[src/rtl/game_control.sv]
// Game-flow controller: sequences start, play, hit, respawn and game-over,
// tracks lives and a saturating score, and re-arms the collision detector via go.
module game_control #(
    parameter int         LIVES          = 3,
    parameter int         RESPAWN_CYCLES = 50000000,
    parameter logic [6:0] WIN_Y          = 7'd0
) (
    input  logic       i_clk,
    input  logic       i_reset,
    input  logic       i_start_key,
    input  logic       i_hit_n,
    input  logic [6:0] i_y_dot,
    output logic       o_go,
    output logic       o_run,
    output logic       o_dot_respawn,
    output logic [2:0] o_lives,
    output logic [7:0] o_score,
    output logic       o_game_over
);

    localparam int CW = (RESPAWN_CYCLES > 1) ? $clog2(RESPAWN_CYCLES) : 1;
    localparam logic [CW-1:0] CNT_LOAD   = CW'(RESPAWN_CYCLES - 1);
    localparam logic [2:0]    LIVES_INIT = 3'(LIVES);

    localparam logic [2:0] S_IDLE     = 3'd0;
    localparam logic [2:0] S_ARM      = 3'd1;
    localparam logic [2:0] S_PLAY     = 3'd2;
    localparam logic [2:0] S_HIT      = 3'd3;
    localparam logic [2:0] S_RESPAWN  = 3'd4;
    localparam logic [2:0] S_GAMEOVER = 3'd5;

    logic [2:0]    r_state;
    logic [2:0]    r_lives;
    logic [7:0]    r_score;
    logic [CW-1:0] r_cnt;
    logic          r_start_prev;
    logic          r_top_prev;
    logic          r_dot_respawn;

    logic w_start_edge;
    logic w_at_top;
    logic w_crossing;

    assign w_start_edge = i_start_key & ~r_start_prev;
    assign w_at_top     = (i_y_dot <= WIN_Y);
    // A dot parked at the top row scores only on arrival, not every cycle.
    assign w_crossing   = w_at_top & ~r_top_prev;

    always_ff @(posedge i_clk or posedge i_reset) begin
        if (i_reset) begin
            r_state       <= S_IDLE;
            r_lives       <= LIVES_INIT;
            r_score       <= 8'd0;
            r_cnt         <= '0;
            r_start_prev  <= 1'b0;
            r_top_prev    <= 1'b1;
            r_dot_respawn <= 1'b0;
        end else begin
            r_start_prev  <= i_start_key;
            r_top_prev    <= w_at_top;
            r_dot_respawn <= 1'b0;
            case (r_state)
                S_IDLE, S_GAMEOVER: begin
                    if (w_start_edge) begin
                        r_state       <= S_ARM;
                        r_lives       <= LIVES_INIT;
                        r_score       <= 8'd0;
                        r_dot_respawn <= 1'b1;
                    end
                end
                S_ARM: begin
                    if (i_hit_n) begin
                        r_state <= S_PLAY;
                    end
                end
                S_PLAY: begin
                    // Collision wins over a simultaneous crossing.
                    if (!i_hit_n) begin
                        r_state <= S_HIT;
                        r_lives <= r_lives - 3'd1;
                    end else if (w_crossing) begin
                        r_dot_respawn <= 1'b1;
                        if (r_score != 8'hFF) begin
                            r_score <= r_score + 8'd1;
                        end
                    end
                end
                S_HIT: begin
                    if (r_lives == 3'd0) begin
                        r_state <= S_GAMEOVER;
                    end else begin
                        r_state <= S_RESPAWN;
                        r_cnt   <= CNT_LOAD;
                    end
                end
                S_RESPAWN: begin
                    if (r_cnt == '0) begin
                        r_state       <= S_ARM;
                        r_dot_respawn <= 1'b1;
                    end else begin
                        r_cnt <= r_cnt - 1'b1;
                    end
                end
                default: r_state <= S_IDLE;
            endcase
        end
    end

    assign o_go          = (r_state == S_ARM);
    assign o_run         = (r_state == S_PLAY);
    assign o_game_over   = (r_state == S_GAMEOVER);
    assign o_dot_respawn = r_dot_respawn;
    assign o_lives       = r_lives;
    assign o_score       = r_score;

endmodule

[config.mk]
export PLATFORM = ihp-sg13g2
export DESIGN_NAME = game_control
export DESIGN_NICKNAME = d
export VERILOG_FILES = /design/src/rtl/game_control.sv
export SDC_FILE = /design/constraint.sdc
export NUM_CORES = 1
export LEC_CHECK = 0
export ABC_AREA = 1
export BUFFER_PORTS_ARGS = -buffer_cell sg13g2_buf_2
export CORE_ASPECT_RATIO = 0.7
export CORE_MARGIN = 18
export CORE_UTILIZATION = 50
export CTS_CLUSTER_DIAMETER = 60
export DETAILED_ROUTE_END_ITERATION = 8
export GPL_ROUTABILITY_DRIVEN = 0
export GPL_TIMING_DRIVEN = 0
export PLACE_DENSITY_LB_ADDON = 0.05
export SYNTH_ARGS = -nofsm -noshare
export SYNTH_HDL_FRONTEND = slang
export SYNTH_SLANG_ARGS = --single-unit
[constraint.sdc]
create_clock -name i_clk -period 1.91 [get_ports i_clk]
set_input_delay 0.382 -clock i_clk [delete_from_list [all_inputs] [get_ports i_clk]]
set_output_delay 0.382 -clock i_clk [all_outputs]
set_load 0.02 [all_outputs]
==> run_results.csv, run 1 <==
group,metric,value,unit
floorplan,die_h,115.8,um
yosys,synth_top_area_share,46.37,%
power_and_ir_drop,pwr-share-comb,34.2,%
yosys,synth_top_flop_cell,"dfrbpq_1",
floorplan,pin_count,26,
finish,final_area,5371,um2
yosys,synth_area_leader_cell,"dfrbpq_1",
route,wl,9.015,mm
global_route,grt_pass1_vias,2263,
clock_tree,clock_latency,0.24,ns
power_and_ir_drop,ir_drop,8.459,mV
sta,rsz0062_at_grt,"true",
yosys,postSynthAreaPerCell,13.44,um2
route,wl_metal3,4.190,mm
worst_setup_path,path_class,"flip-flop to flip-flop",
sta,finalSetupViolCount,0,
route,first_pass_iters,4,
worst_setup_path,regToRegEndpoint,"r_cnt[4]$_DFFE_PP0P_",
worst_setup_path,cpLargestDelayFamily,"buffers and inverters",
clock_tree,cts_tree,"done",
placed_design,dp_hpwl,6.387,mm
worst_setup_path,startpoint_type,"flip-flop",
yosys,syn_inst,338,
global_route,grt_overflow_total,0,
placed_design,io_buffers,25,
worst_setup_path,cp.arrival,1.94,ns
global_route,grt_pass1_wl,13.67,mm
worst_setup_path,r2r_setup_slack,0.09,ns
clock_tree,clockRootBuffer,"buf_4",
sta,max_freq,548.1,MHz
worst_setup_path,reg2reg_from,"r_cnt[4]$_DFFE_PP0P_",
finish,multi_input_area,2014,um2
route,metal2_length,4.530,mm
worst_setup_path,max_stage_delay,0.21,ns
sta,slew_viol_final,0,
route,avgViaCountPerCell,5.464,
placed_design,place_area,4893,um2
sta,fin_crit_sh,95.52,%
worst_setup_path,cp_data_required_time,2.03,ns
worst_setup_path,crit_top_cell,"buf_1",
power_and_ir_drop,power.leakage,224.7,nW
finish,drive_gt1_share,13.63,%
clock_tree,clk_pin_slew_worst_paths,0.05,ns
worst_setup_path,end_kind,"flip-flop",
sta,tightest_slew,0.2526,ns
floorplan,row_count,20,
floorplan,design.core.area,8564,um2
run,drv_cap,0,
yosys,synth.distinct_cells,25,
route,drc_errors,0,
sta,drv_fanout,0,
route,dr.first_iter.drc_count,146,
hold_path,hold_end,"r_start_prev$_DFF_PP0_",
yosys,ys_ff_latch,43,
worst_setup_path,reg2reg_depth,22,
run_status,outcome,"finished, final reports clean",
floorplan,dieWidth,149.9,um
floorplan,die_area,17360,um2
yosys,synth_seq_area_share,46.37,%
clock_tree,cts_buffers,9,
yosys,post-synth-top-count-cell,"nand2_1",
sta,finalClockSkew,0.004973,ns
finish,antenna_cells,0,
power_and_ir_drop,clockPowerShare,12.0,%
global_route,antenna_found_initial,0,
global_route,grt_usage,7.004,%
power_and_ir_drop,sw_frac_of_total,30.24,%
clock_tree,htree_num_levels,3,
yosys,synth.top_cells.by_area,"dfrbpq_1, nand2_1, nand3_1, inv_1, nor2_1",
route,wl_per_cell,20.82,um
yosys,yosys-top-cells-count,"nand2_1, inv_1, dfrbpq_1, nand3_1, nor2_1",
yosys,syn-num-nets,349,
finish,num-nets-final,441,
hold_path,worst_hold_path.num_cells,1,
worst_setup_path,crit_path_top_delay_cell,"dfrbpq_2",
yosys,syn_area,4543,um2
finish,syn2layout_area_growth,18.21,%
route,ant_nets,0,
sta,whs,0.2463,ns
hold_path,min_path_type,"input pin to flip-flop",
sta,hold_viol_final,0,
worst_setup_path,cp_num_buf_inv,18,
floorplan,start_util,53.05,%
hold_path,hp-start,"i_start_key",
worst_setup_path,worstPathMaxFanout,4,
finish,fillCellCount,463,
route,metal4_length,284,um
global_route,grt_max_degree,9,
power_and_ir_drop,p_int,2.286,mW
power_and_ir_drop,p_switching,991.1,uW
sta,period_minus_slack,1.824,ns
worst_setup_path,path_cells,"buf_1, buf_1, buf_1, buf_1, buf_1, buf_1, buf_1, buf_1, buf_1, buf_1, buf_1, buf_1, buf_1, buf_1, buf_1, buf_1, buf_1, buf_1, nor2_1, nand3b_1, nand2_1, nand2_1",
power_and_ir_drop,p_seq_share,53.8,%
clock_tree,clock-sinks,43,
clock_tree,clk_path_buf_depth,2,
power_and_ir_drop,power_density,610.2,nW/um2
route,vias,2366,
yosys,yosysWarnings,1,
finish,seq_area,2114,um2
sta,slew_headroom,89.93,%
floorplan,n_tap_cell,0,
## worst max-delay path by stage
stage                                start                       to  slack, ns  cells after the start
floorplan           r_state[2]$_DFFE_PP0P_   o_score[1]$_DFFE_PP0P_       0.48                     11
global placement                   i_reset     r_cnt[4]$_DFFE_PP0P_       0.19                      2
detailed placement    r_cnt[0]$_DFFE_PP0P_    r_cnt[24]$_DFFE_PP0P_      -0.29                     13
CTS                   r_cnt[0]$_DFFE_PP0P_  o_dot_respawn$_DFF_PP0_       0.03                     19
global route          r_cnt[3]$_DFFE_PP0P_  o_dot_respawn$_DFF_PP0_      -0.08                     18
finish                r_cnt[4]$_DFFE_PP0P_     r_cnt[4]$_DFFE_PP0P_       0.09                     22
## layout by cell type (no fill, tap or decap)
master    count
nor4_1        3
nor2_2        4
xor2_1        1
nand2_1      93
a21oi_1      18
nor3_1        7
dfrbpq_1     39
buf_16        2
nor3_2        1
buf_4        13
dfrbpq_2      4
nor2b_1       6
buf_8         1
inv_1        50
nand3_1      42
buf_2        28
nand2b_2      2
xnor2_1       1
inv_2         1
buf_1        56
nand2b_1      7
nand3b_1      3
nor2_1       26
or2_1         1
nand2_2       3
o21ai_1      19
nand4_1       2
## metal layers
layer | vias to the layer above | share of wire, % | global-route usage [%]
Metal5 | - | 0.11 | 0
Metal3 | 50 | 46 | 12.56
Metal1 | 1302 | - | -
Metal4 | 2 | 3.2 | 0
Metal2 | 1012 | 50 | 15.70
## through the flow
step	power [mW]	setup TNS [ns]	instances	setup slack, ns	utilization (%)
2_1_floorplan	2.461	0	338	0.4837	-
3_3_place_gp	2.694	0	363	0.1878	55.70
3_5_place_dp	2.757	-4.427	380	-0.2902	57.14
4_1_cts	3.149	0	407	0.03440	60.23
5_1_grt	3.489	-0.2953	433	-0.08238	62.71
6_report	3.277	0	433	0.08560	62.71
## power groups by stage
stage               combinational (mW)  clock, mW  sequential [mW]
global placement                 0.928          0             1.77
finish                            1.12      0.392             1.76
floorplan                        0.715          0             1.75
global route                      1.26      0.438             1.79
CTS                              0.994      0.399             1.76
detailed placement               0.986          0             1.77
## cells by family after synthesis
group	synth area share, %
AO/OA/AOI/OAI	7.388
AND/OR/NAND/NOR	36.10
flip-flops	46.37
buffers and inverters	9.505
XOR/XNOR	0.6390
## area by class of cell
cell class,instances,area share [%]
Clock buffer,9,2.432
Inverter,46,4.696
Sequential cell,43,39.36
Buffer,10,3.345
Timing Repair Buffer,81,12.16
Multi-Input combinational cell,239,37.50
Clock inverter,5,0.5068
## what timing repair did
item | in CTS | in global routing
setup endpoints to repair | 23 | 17
endpoints found under the hold margin | 0 | 0
gates resized for setup | 3 | 8
hold buffers | 0 | 0
pin swaps | 2 | 7
setup buffers | 13 | 28
## state kept, by name (all words and copies together), names as in the netlist
signal,cells
r_state,3
o_dot_respawn,1
o_score,8
o_lives,3
r_start_prev,1
r_top_prev,1
r_cnt,26
(Power assumes the default switching activity.)
==> run 2, diff against run 1 <==
clock period = 2 ns   (was 1.91 ns; I/O delays follow)
==> run_results.csv, run 2 (same netlist as run 1, synthesis figures left out) <==
group,metric,value,unit
global_route,antenna_found_initial,0,
worst_setup_path,cp.arrival,1.91,ns
route,avgViaCountPerCell,5.549,
run,drv_cap,0,
finish,top_register,"r_cnt",
run_status,outcome,"finished, final reports clean",
route,wl,8.327,mm
power_and_ir_drop,clockPowerShare,12.5,%
sta,max_freq,559.2,MHz
worst_setup_path,max_stage_delay,0.21,ns
sta,setup_tns,0,ns
clock_tree,clk_path_buf_depth,2,
sta,slew_headroom,90.12,%
global_route,grt_pass1_vias,2219,
power_and_ir_drop,power.leakage,238.9,nW
clock_tree,clk_pin_slew_worst_paths,0.05,ns
finish,syn2layout_area_growth,12.06,%
sta,drv_fanout,0,
route,dr.first_iter.drc_count,111,
sta,finalClockSkew,0.004953,ns
sta,tightest_slew,0.2478,ns
clock_tree,ctsHoldBuffers,0,
clock_tree,clockRootBuffer,"buf_4",
power_and_ir_drop,power_density,588.4,nW/um2
finish,drive_gt1_share,13.10,%
power_and_ir_drop,total_power,2.996,mW
clock_tree,cts_buffers,9,
finish,final_cell_mix,"nand2_1, inv_1, dfrbpq_1, nand3_1",
finish,largest_reg_flops,26,
sta,fin_crit_sh,89.42,%
power_and_ir_drop,sw_frac_of_total,29.73,%
power_and_ir_drop,p_switching,890.7,uW
clock_tree,clock_latency,0.24,ns
worst_setup_path,cp_data_required_time,2.12,ns
finish,fillCellCount,480,
floorplan,row_count,20,
route,ant_nets,0,
finish,num-nets-final,405,
finish,antenna_cells,0,
hold_path,min_path_type,"input pin to flip-flop",
placed_design,dp_hpwl,6.387,mm
power_and_ir_drop,pwr-share-comb,31.5,%
power_and_ir_drop,ir_drop,11.99,mV
power_and_ir_drop,p_int,2.105,mW
route,first_pass_iters,4,
worst_setup_path,path_class,"flip-flop to flip-flop",
worst_setup_path,startpoint_type,"flip-flop",
floorplan,design.core.area,8564,um2
floorplan,pin_count,26,
worst_setup_path,end_kind,"flip-flop",
floorplan,die_area,17360,um2
global_route,grt_pass1_wl,13.40,mm
sta,slew_viol_final,0,
global_route,grt_usage,6.878,%
sta,hold_viol_final,0,
worst_setup_path,worstPathMaxFanout,8,
power_and_ir_drop,p_seq_share,56.0,%
clock_tree,htree_num_levels,3,
clock_tree,cts_tree,"done",
finish,layout_commonest_cell,"nand2_1",
sta,finalSetupViolCount,0,
floorplan,n_tap_cell,0,
route,vias,2203,
worst_setup_path,path_cells,"nor2_2, nand2_2, nor2_2, nand3_1, buf_4, nor3_2, nand4_1, nand2_2, buf_8, buf_4, buf_16, buf_2, nand3_1, nand2_1",
sta,period_minus_slack,1.788,ns
placed_design,io_buffers,25,
clock_tree,clock-sinks,43,
global_route,grt_max_degree,9,
floorplan,dieWidth,149.9,um
floorplan,die_h,115.8,um
route,wl_per_cell,20.97,um
floorplan,start_util,53.05,%
global_route,grt_overflow_total,0,
route,drc_errors,0,
worst_setup_path,crit_path_top_delay_cell,"dfrbpq_1",
## run 2: through the flow
step	setup slack [ns]	std cells	util [%]	hold WS (ns)	cell area (um2)
final	0.2116	397	59.45	0.2634	5091
after global routing	-0.005679	397	59.45	0.2310	5091
after global placement	0.2598	363	55.70	0.2835	4770
after floorplan	0.5737	338	-	0.2743	4543
after CTS	0.07227	396	59.26	0.2534	5075
after detailed placement	-0.2002	380	57.14	0.2914	4893
## run 2: critical path: cells and delay by family, from the launching register on
kind	cells	cell delay (ns)
and+or+nand+nor	9	0.92
buffers and inverters	5	0.53
DFF	1	0.21
## run 2: final cells by class
type / count / area [um2] / share of cell area, %
timing repair buffer: 45 / 390.1 / 7.662
sequential: 43 / 2107 / 41.38
clock buffer: 9 / 130.6 / 2.566
clock inverter: 5 / 27.22 / 0.5346
multi-input combinational: 239 / 2005 / 39.38
inverter: 46 / 252.2 / 4.954
buffer: 10 / 179.6 / 3.528
## run 2: metal layers
layer,GRT usage [%],routed length (um)
Metal2,15.23,4216
Metal3,12.48,4017
Metal4,0,93
Metal5,0,0
## run 2: path summary, 6_finish.rpt
check | from | endpoint | slack [ns] | cells after the start
setup / recovery | r_cnt[0]$_DFFE_PP0P_ | r_cnt[19]$_DFFE_PP0P_ | 0.21 | 14
hold / removal | i_start_key | r_start_prev$_DFF_PP0_ | 0.26 | 1
setup reg to reg | r_cnt[0]$_DFFE_PP0P_ | r_cnt[19]$_DFFE_PP0P_ | 0.21 | 14
hold reg to reg | o_score[6]$_DFFE_PP0P_ | o_score[6]$_DFFE_PP0P_ | 0.30 | 2
max in group asynchronous | i_reset | o_lives[2]$_DFFE_PP0P_ | 1.09 | 4
min in group asynchronous | i_reset | r_cnt[11]$_DFFE_PP0P_ | 0.58 | 3
## run 2: power groups by stage
stage               registers, mW  logic, mW  clock network, mW
finish                       1.68      0.944              0.374
global route                 1.70       1.07              0.419
CTS                          1.68      0.946              0.381
detailed placement           1.69      0.942                  0
global placement             1.69      0.886                  0
floorplan                    1.67      0.683                  0
## run 2: timing repair
action                                 CTS  global route
resized for setup                        1             3
endpoints found under the hold margin    0             0
setup buffers                            2             1
setup endpoints to repair               16            16
pin swaps                                1             1
==> run 3, diff against run 2 <==
clock period = 1.6 ns   (was 2 ns; I/O delays follow)
==> run_results.csv, run 3 (same netlist as run 1, synthesis figures left out) <==
group,metric,value,unit
route,avgViaCountPerCell,5.555,
hold_path,hp-start,"i_start_key",
sta,slew_viol_final,0,
floorplan,start_util,53.05,%
clock_tree,clock_latency,0.24,ns
worst_setup_path,cp_data_required_time,1.72,ns
finish,syn2layout_area_growth,20.73,%
sta,hold_viol_final,0,
worst_setup_path,startpoint,"r_cnt[0]$_DFFE_PP0P_",
route,wl,9.122,mm
worst_setup_path,cp.arrival,1.58,ns
power_and_ir_drop,clockPowerShare,11.8,%
floorplan,die_area,17360,um2
global_route,grt_pass1_wl,14.69,mm
sta,fin_crit_sh,90.82,%
sta,tightest_slew,0.2815,ns
worst_setup_path,reg2reg_from,"r_cnt[0]$_DFFE_PP0P_",
clock_tree,htree_num_levels,3,
sta,finalSetupViolCount,0,
power_and_ir_drop,sw_frac_of_total,30.17,%
clock_tree,clockRootBuffer,"buf_4",
power_and_ir_drop,p_seq_share,52.7,%
floorplan,n_tap_cell,0,
worst_setup_path,worstPathMaxFanout,8,
run,drv_cap,0,
floorplan,row_count,20,
sta,drv_fanout,0,
sta,setup_slack,0.1468,ns
finish,top_register,"r_cnt",
floorplan,die_h,115.8,um
sta,max_freq,688.1,MHz
global_route,grt_overflow_total,0,
route,drc_errors,0,
power_and_ir_drop,power.leakage,221.9,nW
placed_design,pre_cts_ws,-0.6002,ns
floorplan,pin_count,26,
placed_design,dp_hpwl,6.387,mm
floorplan,design.core.area,8564,um2
hold_path,min_path_type,"input pin to flip-flop",
finish,drive_gt1_share,17.05,%
worst_setup_path,path_class,"flip-flop to flip-flop",
global_route,grt_max_degree,9,
worst_setup_path,reg2reg_depth,14,
worst_setup_path,end_kind,"flip-flop",
global_route,grt_usage,7.544,%
sta,finalClockSkew,0.005429,ns
clock_tree,cts_buffers,9,
power_and_ir_drop,p_int,2.782,mW
global_route,antenna_found_initial,0,
finish,final_cell_mix,"nand2_1, buf_1, inv_1, nand3_1, dfrbpq_1",
worst_setup_path,startpoint_type,"flip-flop",
route,first_pass_iters,4,
clock_tree,clk_path_buf_depth,2,
finish,antenna_cells,0,
global_route,grt_pass1_vias,2385,
sta,period_minus_slack,1.453,ns
power_and_ir_drop,pwr-share-comb,35.5,%
hold_path,worst_hold_path.num_cells,1,
run_status,outcome,"finished, final reports clean",
finish,layout_commonest_cell,"nand2_1",
route,dr.first_iter.drc_count,142,
finish,num-nets-final,442,
power_and_ir_drop,p_switching,1.202,mW
power_and_ir_drop,ir_drop,10.06,mV
power_and_ir_drop,total_power,3.985,mW
finish,largest_reg_flops,26,
placed_design,io_buffers,25,
clock_tree,clock-sinks,43,
power_and_ir_drop,power_density,726.5,nW/um2
floorplan,dieWidth,149.9,um
route,ant_nets,0,
clock_tree,clk_pin_slew_worst_paths,0.05,ns
clock_tree,ctsHoldBuffers,0,
route,wl_per_cell,21.02,um
route,vias,2411,
sta,slew_headroom,88.77,%
clock_tree,cts_tree,"done",
[run 3: changes by cell type in the layout (fill, tap and decap cells not counted), moves of 2 or more]
cell	before	now
nor2b_2	0	2
nand2_2	3	6
buf_1	21	55
inv_2	1	5
inv_1	50	46
buf_8	1	3
nor2_1	27	25
dfrbpq_2	0	5
nor2_2	3	5
nor2b_1	6	4
dfrbpq_1	43	38
nand2_1	93	90
[run 3: timing repair]
action / in CTS / in global routing
pin swaps: 7 / 10
gates resized for setup: 15 / 18
setup endpoints to repair: 30 / 27
setup buffers: 50 / 11
[run 3: final cells by class]
type / count / area (um2)
Fill cell: 448 / 3079
Sequential cell: 43 / 2116
Multi-Input combinational cell: 239 / 2048
Timing Repair Buffer: 82 / 723.9
Inverter: 46 / 259.5
Buffer: 10 / 179.6
Clock buffer: 9 / 130.6
Clock inverter: 5 / 27.22
[run 3: worst paths after layout]
path                       slack [ns]                      to
min                              0.18  r_start_prev$_DFF_PP0_
max in group asynchronous        0.76  o_lives[2]$_DFFE_PP0P_
min in group asynchronous        0.50   r_cnt[11]$_DFFE_PP0P_
min reg2reg                      0.30  o_score[6]$_DFFE_PP0P_
max reg2reg                      0.15   r_cnt[19]$_DFFE_PP0P_
max                              0.15   r_cnt[19]$_DFFE_PP0P_
[run 3: routing by layer]
metal | wire [um] | part of all wire (%) | track usage [%]
Metal2 | 4571 | 50 | 17.42
Metal3 | 4275 | 47 | 13.05
Metal4 | 276 | 3.0 | 0.07720
Metal5 | 0 | 0 | 0
[run 3: worst max-delay path: stages (launching register included)]
cell and delay (ns):
dfrbpq_2 0.19, nor2_2 0.07, nand2_2 0.06, nor2_2 0.07, nand3_1 0.08, buf_4 0.10
nor3_2 0.09, nand4_1 0.17, nand2_2 0.08, buf_8 0.09, buf_16 0.07, buf_16 0.06
buf_8 0.07, nand3_1 0.07, nand2_1 0.05
[run 3: power groups by stage]
stage | Sequential [mW] | Clock [mW] | Combinational, mW
finish | 2.10 | 0.470 | 1.42
CTS | 2.09 | 0.476 | 1.33
global placement | 2.11 | 0 | 1.11
detailed placement | 2.11 | 0 | 1.18
global route | 2.13 | 0.521 | 1.59
floorplan | 2.08 | 0 | 0.853
[run 3: stage by stage]
stage / TNS (ns) / utilization, % / instance area, um2 / hold slack [ns] / std cells
6_report: 0 / 64.05 / 5485 / 0.1825 / 434
5_1_grt: -0.00002454 / 64.05 / 5485 / 0.1510 / 434
4_1_cts: -0.02453 / 63.33 / 5423 / 0.1733 / 438
3_5_place_dp: -12.67 / 57.14 / 4893 / 0.2914 / 380
3_3_place_gp: -3.012 / 55.70 / 4770 / 0.2835 / 363
2_1_floorplan: 0 / - / 4543 / 0.2743 / 338
